$ cat src/rtl/rbm_ctrl_pkg.sv
// Shared definitions for the RBM iteration sequencer: state encodings,
// saturation limits and the saturating adder used by every accumulator lane.
// Latency: n/a (types and pure functions only). Backpressure: n/a.
package rbm_ctrl_pkg;

  // 2-bit state encodings
  localparam logic [1:0] ENC_IDLE  = 2'd0;
  localparam logic [1:0] ENC_CLEAR = 2'd1;
  localparam logic [1:0] ENC_RUN   = 2'd2;
  localparam logic [1:0] ENC_DONE  = 2'd3;

  typedef enum logic [1:0] {
    ST_IDLE  = ENC_IDLE,
    ST_CLEAR = ENC_CLEAR,
    ST_RUN   = ENC_RUN,
    ST_DONE  = ENC_DONE
  } state_t;

  // Limits for the default 12-bit datapath; the clamp is symmetric so the
  // most-negative two's complement code never appears.
  localparam int DEF_BITLENGTH = 12;
  localparam int SAT_MAX = (1 << (DEF_BITLENGTH - 1)) - 1;
  localparam int SAT_MIN = -SAT_MAX;

  // Full-precision add of two sign-extended operands, clamped to
  // +/-(2^(bl-1)-1). Operands must already fit in bl bits (bl <= 31).
  function automatic logic signed [31:0] sat_add(input logic signed [31:0] a,
                                                 input logic signed [31:0] b,
                                                 input int bl);
    logic signed [32:0] s;
    logic signed [32:0] hi;
    logic signed [32:0] lo;
    s  = {a[31], a} + {b[31], b};
    hi = (33'sd1 <<< (bl - 1)) - 33'sd1;
    lo = -hi;
    if (s > hi) begin
      return 32'(hi);
    end else if (s < lo) begin
      return 32'(lo);
    end
    return 32'(s);
  endfunction

endpackage

$ cat src/rtl/rbm_iteration_sequencer_if.sv
// Handshake bundle between the sequencer, its sample source, the layer chain
// and the result consumer. Latency: n/a (wires only). Backpressure: carried by
// in_valid/in_ready and out_valid/out_ready.
// master = sequencer side; slave = sample source / layer chain / consumer side.
interface rbm_iteration_sequencer_if #(
  parameter int BITLENGTH  = 12,
  parameter int OUTPUT_DIM = 2,
  parameter int ITER_W     = 16,
  parameter int CLS_W      = $clog2(OUTPUT_DIM)
);
  logic                             in_valid;
  logic                             in_ready;
  logic [ITER_W-1:0]                iter_cfg;
  logic                             layer_clear;
  logic                             layer_start;
  logic                             layer_done;
  logic [OUTPUT_DIM*BITLENGTH-1:0]  layer_out;
  logic                             out_valid;
  logic                             out_ready;
  logic [OUTPUT_DIM*BITLENGTH-1:0]  vote_sum;
  logic [CLS_W-1:0]                 class_idx;
  logic [ITER_W-1:0]                iter_count;
  logic                             timeout_err;
  logic                             busy;

  modport master (
    input  in_valid, iter_cfg, layer_done, layer_out, out_ready,
    output in_ready, layer_clear, layer_start, out_valid, vote_sum,
           class_idx, iter_count, timeout_err, busy
  );

  modport slave (
    output in_valid, iter_cfg, layer_done, layer_out, out_ready,
    input  in_ready, layer_clear, layer_start, out_valid, vote_sum,
           class_idx, iter_count, timeout_err, busy
  );
endinterface

$ cat src/rtl/rbm_sat_accumulator.sv
// One signed accumulator lane with synchronous clear, enable and symmetric saturation.
// Latency: 1 cycle from en/add_in to acc. Backpressure: none, en qualifies each add.
// Ports: clock, reset (async high), clear, en, add_in (signed), acc (signed).
module rbm_sat_accumulator
  import rbm_ctrl_pkg::*;
#(
  parameter int BITLENGTH = 12
) (
  input  logic                        clock,
  input  logic                        reset,
  input  logic                        clear,
  input  logic                        en,
  input  logic signed [BITLENGTH-1:0] add_in,
  output logic signed [BITLENGTH-1:0] acc
);

  always_ff @(posedge clock or posedge reset) begin
    if (reset) begin
      acc <= '0;
    end else if (clear) begin
      acc <= '0;
    end else if (en) begin
      acc <= BITLENGTH'(sat_add(32'(acc), 32'(add_in), BITLENGTH));
    end
  end

endmodule

$ cat src/rtl/rbm_iteration_sequencer.sv
// Runs the RBM layer chain for N Gibbs iterations per sample and sums class outputs.
// Latency: out_valid in cycle 1+N*(1+L) after accept (L = RUN cycles per iteration).
// Backpressure: holds DONE with stable results until out_ready; in_ready only in IDLE.
// Ports: clock, reset (async high), bus (master modport: sample handshake,
// layer chain control/results, result handshake with vote_sum/class_idx).
module rbm_iteration_sequencer
  import rbm_ctrl_pkg::*;
#(
  parameter int BITLENGTH      = 12,
  parameter int OUTPUT_DIM     = 2,
  parameter int ITERATION_NUM  = 100,
  parameter int ITER_W         = 16,
  parameter int TIMEOUT_CYCLES = 1024,
  parameter int CLS_W          = $clog2(OUTPUT_DIM)
) (
  input  logic clock,
  input  logic reset,
  rbm_iteration_sequencer_if.master bus
);

  // Sized so TIMEOUT_CYCLES-1 always fits, even for tiny timeouts.
  localparam int WD_W = $clog2(TIMEOUT_CYCLES + 1);

  state_t              state;
  logic [ITER_W-1:0]   target;
  logic [ITER_W-1:0]   iter_cnt;
  logic [WD_W-1:0]     wd;
  logic                tmo;

  logic                accept;
  logic                acc_en;
  logic signed [BITLENGTH-1:0] acc_q [OUTPUT_DIM];

  assign accept = (state == ST_IDLE) && bus.in_valid;
  // Only a done pulse seen in RUN contributes to the sums.
  assign acc_en = (state == ST_RUN) && bus.layer_done;

  always_ff @(posedge clock or posedge reset) begin
    if (reset) begin
      state    <= ST_IDLE;
      target   <= '0;
      iter_cnt <= '0;
      wd       <= '0;
      tmo      <= 1'b0;
    end else begin
      case (state)
        ST_IDLE: begin
          if (bus.in_valid) begin
            target   <= (bus.iter_cfg == '0) ? ITER_W'(ITERATION_NUM) : bus.iter_cfg;
            iter_cnt <= '0;
            tmo      <= 1'b0;
            state    <= ST_CLEAR;
          end
        end
        ST_CLEAR: begin
          wd    <= '0;
          state <= ST_RUN;
        end
        ST_RUN: begin
          // A done pulse takes priority over the watchdog firing in the same cycle.
          if (bus.layer_done) begin
            iter_cnt <= iter_cnt + ITER_W'(1);
            if ((iter_cnt + ITER_W'(1)) == target) begin
              state <= ST_DONE;
            end else begin
              state <= ST_CLEAR;
            end
          end else if (wd == WD_W'(TIMEOUT_CYCLES - 1)) begin
            tmo   <= 1'b1;
            state <= ST_DONE;
          end else begin
            wd <= wd + WD_W'(1);
          end
        end
        ST_DONE: begin
          if (bus.out_ready) begin
            state <= ST_IDLE;
          end
        end
        default: state <= ST_IDLE;
      endcase
    end
  end

  for (genvar i = 0; i < OUTPUT_DIM; i++) begin : g_acc
    rbm_sat_accumulator #(.BITLENGTH(BITLENGTH)) u_acc (
      .clock  (clock),
      .reset  (reset),
      .clear  (accept),
      .en     (acc_en),
      .add_in (bus.layer_out[i*BITLENGTH +: BITLENGTH]),
      .acc    (acc_q[i])
    );
    assign bus.vote_sum[i*BITLENGTH +: BITLENGTH] = acc_q[i];
  end

  // Strictly-greater scan: on ties the lowest index is kept.
  always_comb begin
    logic signed [BITLENGTH-1:0] best_v;
    bus.class_idx = '0;
    best_v        = acc_q[0];
    for (int i = 1; i < OUTPUT_DIM; i++) begin
      if (acc_q[i] > best_v) begin
        best_v        = acc_q[i];
        bus.class_idx = CLS_W'(i);
      end
    end
  end

  assign bus.in_ready    = (state == ST_IDLE) && !reset;
  assign bus.layer_clear = (state == ST_CLEAR);
  assign bus.layer_start = (state == ST_RUN);
  assign bus.out_valid   = (state == ST_DONE);
  assign bus.busy        = (state != ST_IDLE);
  assign bus.iter_count  = iter_cnt;
  assign bus.timeout_err = tmo;

endmodule
$ cat src/flat_wrapper.sv
// flat-port wrapper written by rule: the top's interface ports become plain ports
module rbm_iteration_sequencer_flat import rbm_ctrl_pkg::*;
#(
  parameter int BITLENGTH      = 12,
  parameter int OUTPUT_DIM     = 2,
  parameter int ITERATION_NUM  = 100,
  parameter int ITER_W         = 16,
  parameter int TIMEOUT_CYCLES = 1024,
  parameter int CLS_W          = $clog2(OUTPUT_DIM)
)
  (clock, reset, bus_in_valid, bus_iter_cfg, bus_layer_done, bus_layer_out, bus_out_ready, bus_in_ready, bus_layer_clear, bus_layer_start, bus_out_valid, bus_vote_sum, bus_class_idx, bus_iter_count, bus_timeout_err, bus_busy);
  rbm_iteration_sequencer_if #(.BITLENGTH(BITLENGTH), .OUTPUT_DIM(OUTPUT_DIM), .ITER_W(ITER_W), .CLS_W(CLS_W)) bus_i ();
  input  logic clock;
  input  logic reset;
  input wire logic [$bits(bus_i.in_valid)-1:0] bus_in_valid;
  input wire logic [$bits(bus_i.iter_cfg)-1:0] bus_iter_cfg;
  input wire logic [$bits(bus_i.layer_done)-1:0] bus_layer_done;
  input wire logic [$bits(bus_i.layer_out)-1:0] bus_layer_out;
  input wire logic [$bits(bus_i.out_ready)-1:0] bus_out_ready;
  output wire logic [$bits(bus_i.in_ready)-1:0] bus_in_ready;
  output wire logic [$bits(bus_i.layer_clear)-1:0] bus_layer_clear;
  output wire logic [$bits(bus_i.layer_start)-1:0] bus_layer_start;
  output wire logic [$bits(bus_i.out_valid)-1:0] bus_out_valid;
  output wire logic [$bits(bus_i.vote_sum)-1:0] bus_vote_sum;
  output wire logic [$bits(bus_i.class_idx)-1:0] bus_class_idx;
  output wire logic [$bits(bus_i.iter_count)-1:0] bus_iter_count;
  output wire logic [$bits(bus_i.timeout_err)-1:0] bus_timeout_err;
  output wire logic [$bits(bus_i.busy)-1:0] bus_busy;
  assign bus_i.in_valid = bus_in_valid;
  assign bus_i.iter_cfg = bus_iter_cfg;
  assign bus_i.layer_done = bus_layer_done;
  assign bus_i.layer_out = bus_layer_out;
  assign bus_i.out_ready = bus_out_ready;
  assign bus_in_ready = bus_i.in_ready;
  assign bus_layer_clear = bus_i.layer_clear;
  assign bus_layer_start = bus_i.layer_start;
  assign bus_out_valid = bus_i.out_valid;
  assign bus_vote_sum = bus_i.vote_sum;
  assign bus_class_idx = bus_i.class_idx;
  assign bus_iter_count = bus_i.iter_count;
  assign bus_timeout_err = bus_i.timeout_err;
  assign bus_busy = bus_i.busy;
  rbm_iteration_sequencer #(.BITLENGTH(BITLENGTH), .OUTPUT_DIM(OUTPUT_DIM), .ITERATION_NUM(ITERATION_NUM), .ITER_W(ITER_W), .TIMEOUT_CYCLES(TIMEOUT_CYCLES), .CLS_W(CLS_W)) u_core (.clock(clock), .reset(reset), .bus(bus_i));
endmodule
$ cat config.mk
export PLATFORM = ihp-sg13g2
export DESIGN_NAME = rbm_iteration_sequencer_flat
export DESIGN_NICKNAME = d
export VERILOG_FILES = /design/src/rtl/rbm_ctrl_pkg.sv /design/src/rtl/rbm_iteration_sequencer_if.sv /design/src/rtl/rbm_sat_accumulator.sv /design/src/rtl/rbm_iteration_sequencer.sv /design/src/flat_wrapper.sv
export SDC_FILE = /design/constraint.sdc
export NUM_CORES = 1
export LEC_CHECK = 0
export BUFFER_PORTS_ARGS = -buffer_cell sg13g2_buf_2
export CAP_MARGIN = 30
export CORE_ASPECT_RATIO = 0.8
export CORE_MARGIN = 25
export CORE_UTILIZATION = 54
export CTS_BUF_LIST = sg13g2_buf_16
export CTS_CLUSTER_DIAMETER = 120
export DETAILED_ROUTE_END_ITERATION = 12
export PLACE_DENSITY = 0.8
export SYNTH_ARGS = -nofsm -noshare
export SYNTH_HDL_FRONTEND = slang
export SYNTH_SLANG_ARGS = --single-unit
$ cat constraint.sdc
create_clock -name clock -period 1.71 [get_ports clock]
set_input_delay 0.171 -clock clock [delete_from_list [all_inputs] [get_ports clock]]
set_output_delay 0.171 -clock clock [all_outputs]
set_load 0.02 [all_outputs]
# Word level (Yosys, flattened, before mapping)
# Cells that the tools add are included.
# word_totals
elab_cells	79
input_bits	45
output_inout_bits	47
regBits	70
# op_classes
magnitude_cmp	5
reduce_logical	15
eq_ne	12
n_addsub	4
muxes	36
# op_table
op	n
$mux 12	10
$mux 16	3
$pmux 16 s2	1
$add 12x12->13	2
$gt 13x12->1 const B	2
$lt 13x12->1 const B	2
$mux 11	2
$pmux 11 s2	1
$add 16x1->16 const B	1
$eq 16x16->1	1
$logic_not 16->1	1
$gt 12x12->1	1
$mux 1	12
$add 11x1->11 const B	1
$eq 11x10->1 const B	1
$mux 2	5
$ne 2x2->1 const B	5
$reduce_and 3->1	3
$pmux 2 s4	1
$reduce_bool 2->1	4
$eq 2x2->1 const B	2
$reduce_and 4->1	1
$logic_and 1x1->1	3
$ne 3x2->1 const B	1
other kinds (6)	6

# Logic depth before layout (Yosys ltp)
# Gate-level depths: netlist of run 1.
# depth
word_depth	9
depth_mapped	16
depth_no_buf	11

# By module
# From an unflattened synthesis of run 1, not the netlist that was laid out.
# unflattened
hier_cells	777
hier_area_um2	10510.4
# modules_own_cells
module	area_per_inst_um2	cells_each	seq_area_each_um2	n_inst
rbm_iteration_sequencer	5343.2	357	2253.5	1
rbm_sat_accumulator	2583.6	210	587.9	2

# Least setup slack after synthesis of run 1
# OpenSTA, ideal clock, no wires.
# synth_timing
path_kind	register to register
from	register u_core.iter_cnt[2], in the netlist u_core.bus.iter_count[2]
to	register u_core.state[1]
path_buffers	5
setup_ns	0.128
required_ns	1.582
arrival_ns	1.872
path_slack_ns	-0.290
stages_incl_launch_ff	17
period_less_slack_ns	2.000
cell_sequence	dfrbpq_1 -> buf_8 -> nand4_1 -> buf_4 -> nor2_2 -> and3_1 -> buf_2 -> and2_1 -> buf_8 -> and3_1 -> and2_1 -> and2_1 -> buf_2 -> nand3_1 -> xnor2_1 -> nand3_1 -> o21ai_1
# synth_between
elab_chain_cells	5
# synth_rtl
element	line	rtl
from (decl)	rbm_iteration_sequencer.sv:26	logic [ITER_W-1:0] iter_cnt;
from (signal assigned)	rbm_iteration_sequencer.sv:62	iter_cnt <= iter_cnt + ITER_W'(1);
$add 16x1->16	rbm_iteration_sequencer.sv:63	if ((iter_cnt + ITER_W'(1)) == target) begin
$eq 16x16->1	rbm_iteration_sequencer.sv:63	
$mux 2	rbm_iteration_sequencer.sv:63	
$mux 2	rbm_iteration_sequencer.sv:61	if (bus.layer_done) begin
$pmux 2 s4	rbm_iteration_sequencer.sv:46	case (state)
to (signal assigned)	rbm_iteration_sequencer.sv:52	state <= ST_CLEAR;
to (signal assigned)	rbm_iteration_sequencer.sv:64	state <= ST_DONE;
to (signal assigned)	rbm_iteration_sequencer.sv:66	state <= ST_CLEAR;
to (decl)	rbm_iteration_sequencer.sv:24	state_t state;
# Every way passes these cells.
# A chain may end at the register's enable or synchronous reset.

# Final worst setup path of run 1
# layout_timing
from	register u_core.g_acc[1].u_acc.acc[1]
to	output bus_class_idx
# layout_between
elab_chain_cells	2
# layout_rtl
element	line	rtl
from (decl)	rbm_sat_accumulator.sv:14	output logic signed [BITLENGTH-1:0] acc
from (signal assigned)	rbm_sat_accumulator.sv:23	acc <= BITLENGTH'(sat_add(32'(acc), 32'(add_in), BITLENGTH));
$gt 12x12->1	rbm_iteration_sequencer.sv:103	if (acc_q[i] > best_v) begin
$mux 1	rbm_iteration_sequencer.sv:103	
to (decl)	flat_wrapper.sv:25	output wire logic [$bits(bus_i.class_idx)-1:0] bus_class_idx;
# Every way passes these cells.

==> metrics.txt, run 1 <==
status finished, violations left; failing checks fanout limit, setup timing; register area roughly 3400 um^2; Pwr Total 9880 uW; CP endpoint kind output pin; crit start category register; Peak Freq just over 0.5 GHz; most frequent cells in the layout 201 x buf_1, 116 x buf_2, 91 x o21ai_1, 65 x nand2_1, 60 x dfrbpq_1; Syn Area/Cell ~13 um^2; RePlAce Congestion ~0.5; CTS tree built; clock root cell buf_16; peak supply drop roughly 13 mV; Place WS -282 ps; Final Cycle Share 1.15; CTS Buf Count 17; clk slew on worst S/H paths 20 ps; Syn Nets 802; Leak 0.436 uW; row cnt 32; Hold WS about 130 ps; multi-input logic area between 5000 and 6000 um^2; combinational share of power 0.455; register area share after synthesis 0.336; worst-path fanout max 5; via/cell ratio 6.25; Vias 6,520; clock sinks 70; Metal2 Wirelength roughly 14,000 um; sw power between 3000 and 4000 uW; Req. time, crit path approximately 1500 ps; global-route wire length before repair approximately 40,000 um; detailed placement HPWL between 20,000 and 25,000 um; share of layout cells above drive strength 1 0.192; worst-margin pin slew 304 ps; Initial Util 0.551; P_int 6430 uW; Critical Path AT 1790 ps; Sw Ratio 0.349; final worst setup slack -254 ps; Crit Path Category reg2out; total track usage 0.0970; DR WL Metal4 1960 um; synthesized netlist cell count ~760; Hold Path Class in2reg; Reg power frac 0.338; commonest non-fill, non-tap cell in the layout buf_1; DRT Pass-1 Iters 5; Final Hold Vio Count 0; pins over their fanout limit 1; die height 173 um; hold buffer count at cts 0; Final Setup Violations 24; PwrDens between 700 and 800 nW/um^2; Routed WL 26,400 um; fill cell count between 800 and 900; FF+latch count, synth 70; WL/cell 25.3 um; Clock Latency Late Sink 210 ps; antenna-violating nets left 0; buffers added on ports 91; P&R area growth vs syn 29.6%; Die Wd approximately 200 um; remaining global-route overflow 0; initial DRC count 572; Netlist cell types 33; Final Net Count ~1,100; Top Ports 92; htree depth 4; Netlist Area Pre-Place 10,200 um^2; count of final max-slew check failures 0; Final min period ~2000 ps; initial antenna violation count 0; Metal3 routed WL 10,700 um; Yosys warning count 1; unrepaired setup endpoints after global routing true; max-cap viol count 0; n_taps 0; Core Footprint about 19,000 um^2; Ant. Diodes 0; vias in the first global route around 6,000; largest net degree at the start of global routing 17; power share of the clock group 0.207; Max-slew headroom 0.879; # DRC 0; clock skew ~4.5 ps; CTS max path bufs 2; die area approximately 35,000 um^2
-- metrics by stage --
| step | util | cell area [um^2] | instances | setup TNS, ps |
|---|---|---|---|---|
| floorplan | - | 10300 | 757 | -3910 |
| global placement | 0.633 | 11700 | 963 | -2130 |
| detailed placement | 0.633 | 11700 | 963 | -4150 |
| CTS | 0.699 | 12900 | 1015 | -2580 |
| global route | 0.714 | 13200 | 1043 | -7450 |
| finish | 0.714 | 13200 | 1043 | -3860 |
-- worst max-delay path, cell delays in order, from the launching register on --
cell and delay [ps]:
dfrbpq_2 210, buf_8 80, buf_8 70, inv_1 50, nor2_2 60, o21ai_1 70
a21oi_1 80, nand2b_1 90, nand2_1 60, a221oi_1 190, buf_1 120, nor2_1 30
o21ai_1 100, a221oi_1 100, nor3_2 130, buf_2 140
-- kinds of logic after synthesis --
| group | share of synthesized area |
|---|---|
| AND/OR/NAND/NOR | 0.265 |
| AO/OA/AOI/OAI | 0.192 |
| buffers and inverters | 0.0942 |
| flip-flops | 0.336 |
| XOR/XNOR | 0.0811 |
| multiplexers | 0.0320 |
-- cell type report --
class,count,share of cell area
Clock buffer,17,0.0583
Clock inverter,10,0.00411
Inverter,41,0.0173
Multi-Input combinational cell,576,0.451
Sequential cell,70,0.261
Timing Repair Buffer,329,0.208
-- power groups by stage --
stage                     combinational (uW)  sequential (uW)  clock [uW]
after floorplan                         2810             3320           0
after global placement                  3800             3310           0
after detailed placement                4000             3340           0
after CTS                               4310             3340        2050
after global routing                    4910             3390        2130
final                                   4490             3340        2050
-- synth_stat cells --
library cell   n  share of area
nand2_1       72          0.051
nand4_1       19          0.020
dfrbpq_1      70           0.34
o21ai_1       91          0.081
a21oi_1       54          0.048
inv_1         41          0.022
and3_1        11          0.014
and4_1         1         0.0014
xnor2_1       37          0.053
buf_1         36          0.026
nor4_1         8         0.0085
or2_1          5         0.0044
or3_1          1         0.0012
buf_4          7          0.010
nand3b_1       5         0.0062
nor4_2         2         0.0043
a21oi_2        4         0.0057
a22oi_1       16          0.017
a221oi_1      15          0.021
mux2_1        18          0.032
buf_8          9          0.021
nor2_1        60          0.043
xor2_1        20          0.028
nor3_1        25          0.022
nand3_1       31          0.028
a21o_1        15          0.019
nor2b_1       22          0.020
nand2_2        1         0.0011
or4_1          3         0.0043
nand2b_1      14          0.012
nor2_2         4         0.0043
and2_1        22          0.020
buf_2         18          0.016
-- registers in the layout (all words and copies together) (netlist names) --
register                count
u_core.target              16
u_core.bus.timeout_err      1
u_core.bus.iter_count      16
u_core.wd                  11
u_core.state                2
u_core.g_acc.u_acc.acc     24
-- per-layer routing --
| metal | vias up | GRT usage |
|---|---|---|
| Metal1 | 3223 | - |
| Metal2 | 2963 | 0.251 |
| Metal3 | 332 | 0.143 |
| Metal4 | 2 | 0.00627 |
| Metal5 | - | 0 |
-- path summary, 6_finish.rpt --
path	start	end	slack, ps	cells past startpoint
max	u_core.g_acc[1].u_acc.acc[1]	bus_class_idx	-250	15
min	bus_iter_cfg[6]	u_core.target[6]	130	3
max reg2reg	u_core.g_acc[1].u_acc.acc[4]	u_core.g_acc[1].u_acc.acc[3]	-220	16
min reg2reg	u_core.wd[3]	u_core.wd[3]	280	1
max in group asynchronous	reset	u_core.wd[3]	860	4
min in group asynchronous	reset	u_core.wd[0]	300	2
-- what timing repair did --
action / in CTS / in global routing
setup buffers: 29 / 32
gates resized for setup: 42 / 23
setup endpoints to repair: 26 / 36
pin swaps: 48 / 27
(Power assumes the default switching activity.)
==> inputs of run 2 (changes only) <==
MAX_ROUTING_LAYER = Metal4   (was default)
==> run 2 against run 1 <==
Compared with the run above: first-iteration DRC count is 17% lower; sequential power hardly changed; the run still ends with fanout limit, setup timing unresolved; core utilization stayed put.
==> metrics.txt, run 2 (same netlist as run 1, synthesis figures left out) <==
max-cap viol count 0; fin util 0.714; clock root cell buf_16; Final Setup Violations 24; Req. time, crit path between 1500 and 2000 ps; peak supply drop between 10 and 15 mV; Final Net Count 1,080; Vias about 6,500; final setup TNS -3890 ps; clock sinks 70; die height 173 um; Final min period 1950 ps; WHS Path Cells 3; # DRC 0; crit start category register; commonest non-fill, non-tap cell in the layout buf_1; worst-path fanout max 5; largest net degree at the start of global routing 17; status finished, violations left; Critical Path AT between 1500 and 2000 ps; WL/cell 25.2 um; fill cell count around 840; clock skew 6.97 ps; Largest register FFs 24; remaining global-route overflow 0; Hold Path Class in2reg; buffers added on ports 91; total track usage 0.134; worst-margin pin slew about 300 ps; share of layout cells above drive strength 1 0.192; global-route wire length before repair around 41,000 um; most frequent cells in the layout 201 x buf_1, 116 x buf_2, 91 x o21ai_1, 65 x nand2_1, 60 x dfrbpq_1; CTS Buf Count 17; PwrDens between 700 and 800 nW/um^2; Largest Register u_core.g_acc.u_acc.acc; RePlAce Congestion approximately 0.62; die area around 35,000 um^2; final worst setup slack -242 ps; pins over their fanout limit 1; initial antenna violation count 0; Die Wd 204 um; antenna-violating nets left 0; Place WS -282 ps; Ant. Diodes 0; detailed placement HPWL about 20,000 um; clk slew on worst S/H paths approximately 20 ps; Crit Path Category reg2out; CTS tree built; count of final max-slew check failures 0; cell count of the worst reg-to-reg path 16; Peak Freq ~0.51 GHz; Routed WL about 26,000 um; Top Ports between 90 and 100; unrepaired setup endpoints after global routing true; Clock Latency Late Sink between 200 and 250 ps; row cnt 32; via/cell ratio 6.21; failing checks fanout limit, setup timing; Final Cycle Share 1.14; n_taps 0; Core Footprint between 15,000 and 20,000 um^2; vias in the first global route roughly 6,200; Initial Util 0.551; Final Hold Vio Count 0; initial DRC count 474; CTS max path bufs 2; DRT Pass-1 Iters 5; Leak around 0.44 uW; CP endpoint kind output pin; P&R area growth vs syn 29.6%; Max-slew headroom 0.879; htree depth 4
-- run 2: routing by layer --
metal / GRT usage / wire length [um] / part of all wire
Metal3: 0.143 / 10800 / 0.41
Metal4: 0.00627 / 2050 / 0.078
Metal2: 0.251 / 13500 / 0.51
Metal5: - / 0 / 0
-- run 2: worst max-delay path, stage by stage, from the launching register on --
cell,delay (ps)
dfrbpq_2,210
buf_8,80
buf_8,70
inv_1,50
nor2_2,60
o21ai_1,70
a21oi_1,80
nand2b_1,90
nand2_1,60
a221oi_1,190
buf_1,120
nor2_1,30
o21ai_1,100
a221oi_1,100
nor3_2,120
buf_2,130
-- run 2: final timing paths --
kind | start | to | slack (ps)
max in group asynchronous | reset | u_core.wd[3] | 870
worst max register to register | u_core.g_acc[1].u_acc.acc[4] | u_core.g_acc[1].u_acc.acc[6] | -240
worst max-delay path | u_core.g_acc[1].u_acc.acc[1] | bus_class_idx | -240
worst min-delay path | bus_iter_cfg[6] | u_core.target[6] | 130
worst min register to register | u_core.wd[8] | u_core.wd[8] | 280
min in group asynchronous | reset | u_core.state[0] | 300
-- run 2: power by group --
group,switching (uW),internal [uW]
clock,596,1450
sequential,335,3010
combinational,2500,1980
total,3430,6430
-- run 2: cell type report --
class / count / area, um^2 / share of cell area
timing repair buffer: 329 / 2760 / 0.208
multi-input combinational: 576 / 5970 / 0.451
clock inverter: 10 / 54.4 / 0.00411
sequential: 70 / 3450 / 0.261
inverter: 41 / 229 / 0.0173
clock buffer: 17 / 771 / 0.0583
-- run 2: repair_timing --
item / in CTS / in global routing
gates resized for setup: 42 / 23
hold buffers: 0 / 0
setup buffers: 29 / 32
pin swaps: 48 / 27
endpoints found under the setup margin: 26 / 36
-- run 2: through the flow --
stage / hold WS [ps] / cell area, um^2 / std cells / power [uW]
floorplan: 259 / 10300 / 757 / 6120
CTS: 115 / 12900 / 1015 / 9700
global route: 103 / 13200 / 1043 / 10400
finish: 131 / 13200 / 1043 / 9870
detailed placement: 277 / 11700 / 963 / 7330
global placement: 270 / 11700 / 963 / 7110
==> inputs of run 3 (changes only) <==
CORE_UTILIZATION = 46   (was 54)
PLACE_DENSITY = 0.69   (was 0.8)
==> run 3 against run 2 <==
Compared with the run above: the run still ends with fanout limit, setup timing unresolved; hold slack improved by 5.9 ps; first-iteration DRC count fell by 2.1%; register-to-register slack got worse by 50 ps; clock power barely moved; die area rose by 13%; clock-buffer cell count did not move; flip-flop and latch count did not move; critical path type is now reg2reg; critical endpoint is now u_core.g_acc[1].u_acc.acc[3]; largest power group unchanged.
==> metrics.txt, run 3 (same netlist as run 1, synthesis figures left out) <==
pins over their fanout limit 1; htree depth 4; die height ~180 um; reg2reg setup slack -300 ps; initial DRC count between 400 and 500; Final min period around 2000 ps; CTS tree built; Crit Path Category reg2reg; worst-path fanout max 8; crit start category register; clock skew ~5 ps; crit-path cells nor2_2, o21ai_1, a221oi_1, buf_2, a21oi_2, nand3b_1, buf_2, a21oi_2, or4_1, nor3_2, nor4_2, buf_8, buf_1, a21oi_2, o21ai_1; Max-slew headroom 0.870; die area 39,700 um^2; detailed placement HPWL 19,900 um; Reg-to-Reg End u_core.g_acc[1].u_acc.acc[3]; Final Setup Violations 25; max-cap viol count 0; register area between 3000 and 4000 um^2; commonest non-fill, non-tap cell in the layout buf_1; Ant. Diodes 0; Leak ~0.59 uW; Top Ports a little over 90; Top delay family on crit path simple AND/OR/NAND/NOR gates; Hold WS roughly 140 ps; CP bufs+invs 4; share of layout cells above drive strength 1 0.203; hold buffer count at cts 0; Peak Freq between 0.4 and 0.5 GHz; clock sinks 70; failing checks fanout limit, setup timing; clk slew on worst S/H paths about 20 ps; peak supply drop ~17 mV; CTS Buf Count 17; # DRC 0; Place WS -329 ps; Clock Latency Late Sink roughly 210 ps; multi-input logic area 6020 um^2; Final Hold Vio Count 0; WL/cell 24.5 um; Core Footprint 21,300 um^2; Largest Register u_core.g_acc.u_acc.acc; Final Cycle Share 1.17; Levels on crit path 15; Vias 6,267; Req. time, crit path 1790 ps; Setup crit end u_core.g_acc[1].u_acc.acc[3]; Die Wd ~220 um; CP dominant cell by count a21oi_2; CP endpoint kind register; global-route wire length before repair 39,900 um; vias in the first global route 6,256; count of final max-slew check failures 0; P&R area growth vs syn 29.6%; n_taps 0; Routed WL about 25,000 um; RePlAce Congestion between 0.6 and 0.7; Largest register FFs 24; CTS max path bufs 2; Final Net Count 1,071; max incr delay on CP 210 ps; RR Startpoint u_core.g_acc[1].u_acc.acc[1]; Initial Util 0.478; Critical path origin u_core.g_acc[1].u_acc.acc[1]; cell count of the worst reg-to-reg path 15; CP max-delay cell dfrbpq_2; PwrDens ~750 nW/um^2; Hold Path Class in2reg; total track usage 0.117; row cnt 34; largest net degree at the start of global routing 17; initial antenna violation count 0; remaining global-route overflow 0; via/cell ratio between 6 and 7; worst-margin pin slew roughly 330 ps; buffers added on ports between 90 and 100; DRT Pass-1 Iters 5; antenna-violating nets left 0; clock root cell buf_16; fill cell count roughly 1,200; status finished, violations left; fin util 0.620; most frequent cells in the layout 191 x buf_1, 116 x buf_2, 91 x o21ai_1, 65 x nand2_1, 59 x dfrbpq_1; unrepaired setup endpoints after global routing true; Critical Path AT 2090 ps; final worst setup slack -296 ps
==> run 3: cell count changes in the layout (fill, tap and decap cells not counted), moves of 2 or more <==
cell,change
a21oi_2,+3
nor2_2,+2
a21oi_1,-3
nor3_2,+2
nor3_1,-2
nor2_1,-2
buf_1,-10
==> run 3: area by class of cell <==
class	instances	area share
multi-input combinational	576	0.455
clock inverter	10	0.00412
clock buffer	17	0.0583
timing repair buffer	320	0.204
sequential	70	0.261
inverter	41	0.0173
==> run 3: power breakdown <==
part	total (uW)	internal, uW	switching (uW)
clock	2050	1450	597
sequential	3360	3010	349
combinational	4490	2010	2480
total	9890	6470	3430
==> run 3: tightest hold or removal path, delay by kind of cell <==
family / cells / cell delay, ps
buf+inv: 1 / 70
simple gates: 2 / 70
==> run 3: per-stage QoR <==
step	std cells	power [uW]	cell area [um^2]	TNS [ps]
floorplan	757	6120	10300	-3910
global placement	955	7140	11700	-2920
detailed placement	955	7330	11700	-4270
CTS	1011	9690	12900	-2610
global route	1034	10500	13200	-7350
finish	1034	9890	13200	-4530
==> run 3: worst min-delay path by stage <==
stage          cells after the start              end    startpoint  slack, ps
2_1_floorplan                      1     u_core.wd[3]  u_core.wd[3]        260
3_3_place_gp                       1     u_core.wd[7]  u_core.wd[7]        270
3_5_place_dp                       1     u_core.wd[4]  u_core.wd[4]        280
4_1_cts                            3  u_core.state[0]  bus_in_valid        110
5_1_grt                            3  u_core.state[0]  bus_in_valid        120
6_report                           3  u_core.state[0]  bus_in_valid        140
==> run 3: what timing repair did <==
action | CTS | global route
pin swaps | 39 | 44
setup buffers | 29 | 29
gates resized for setup | 32 | 38
endpoints found under the setup margin | 25 | 37
==> run 3: layer usage <==
layer | vias to the layer above | track usage | wire length, um
Metal4 | 0 | 0.00388 | 1130
Metal2 | 2866 | 0.212 | 13200
Metal1 | 3198 | - | -
Metal5 | - | - | 0
Metal3 | 203 | 0.130 | 11000
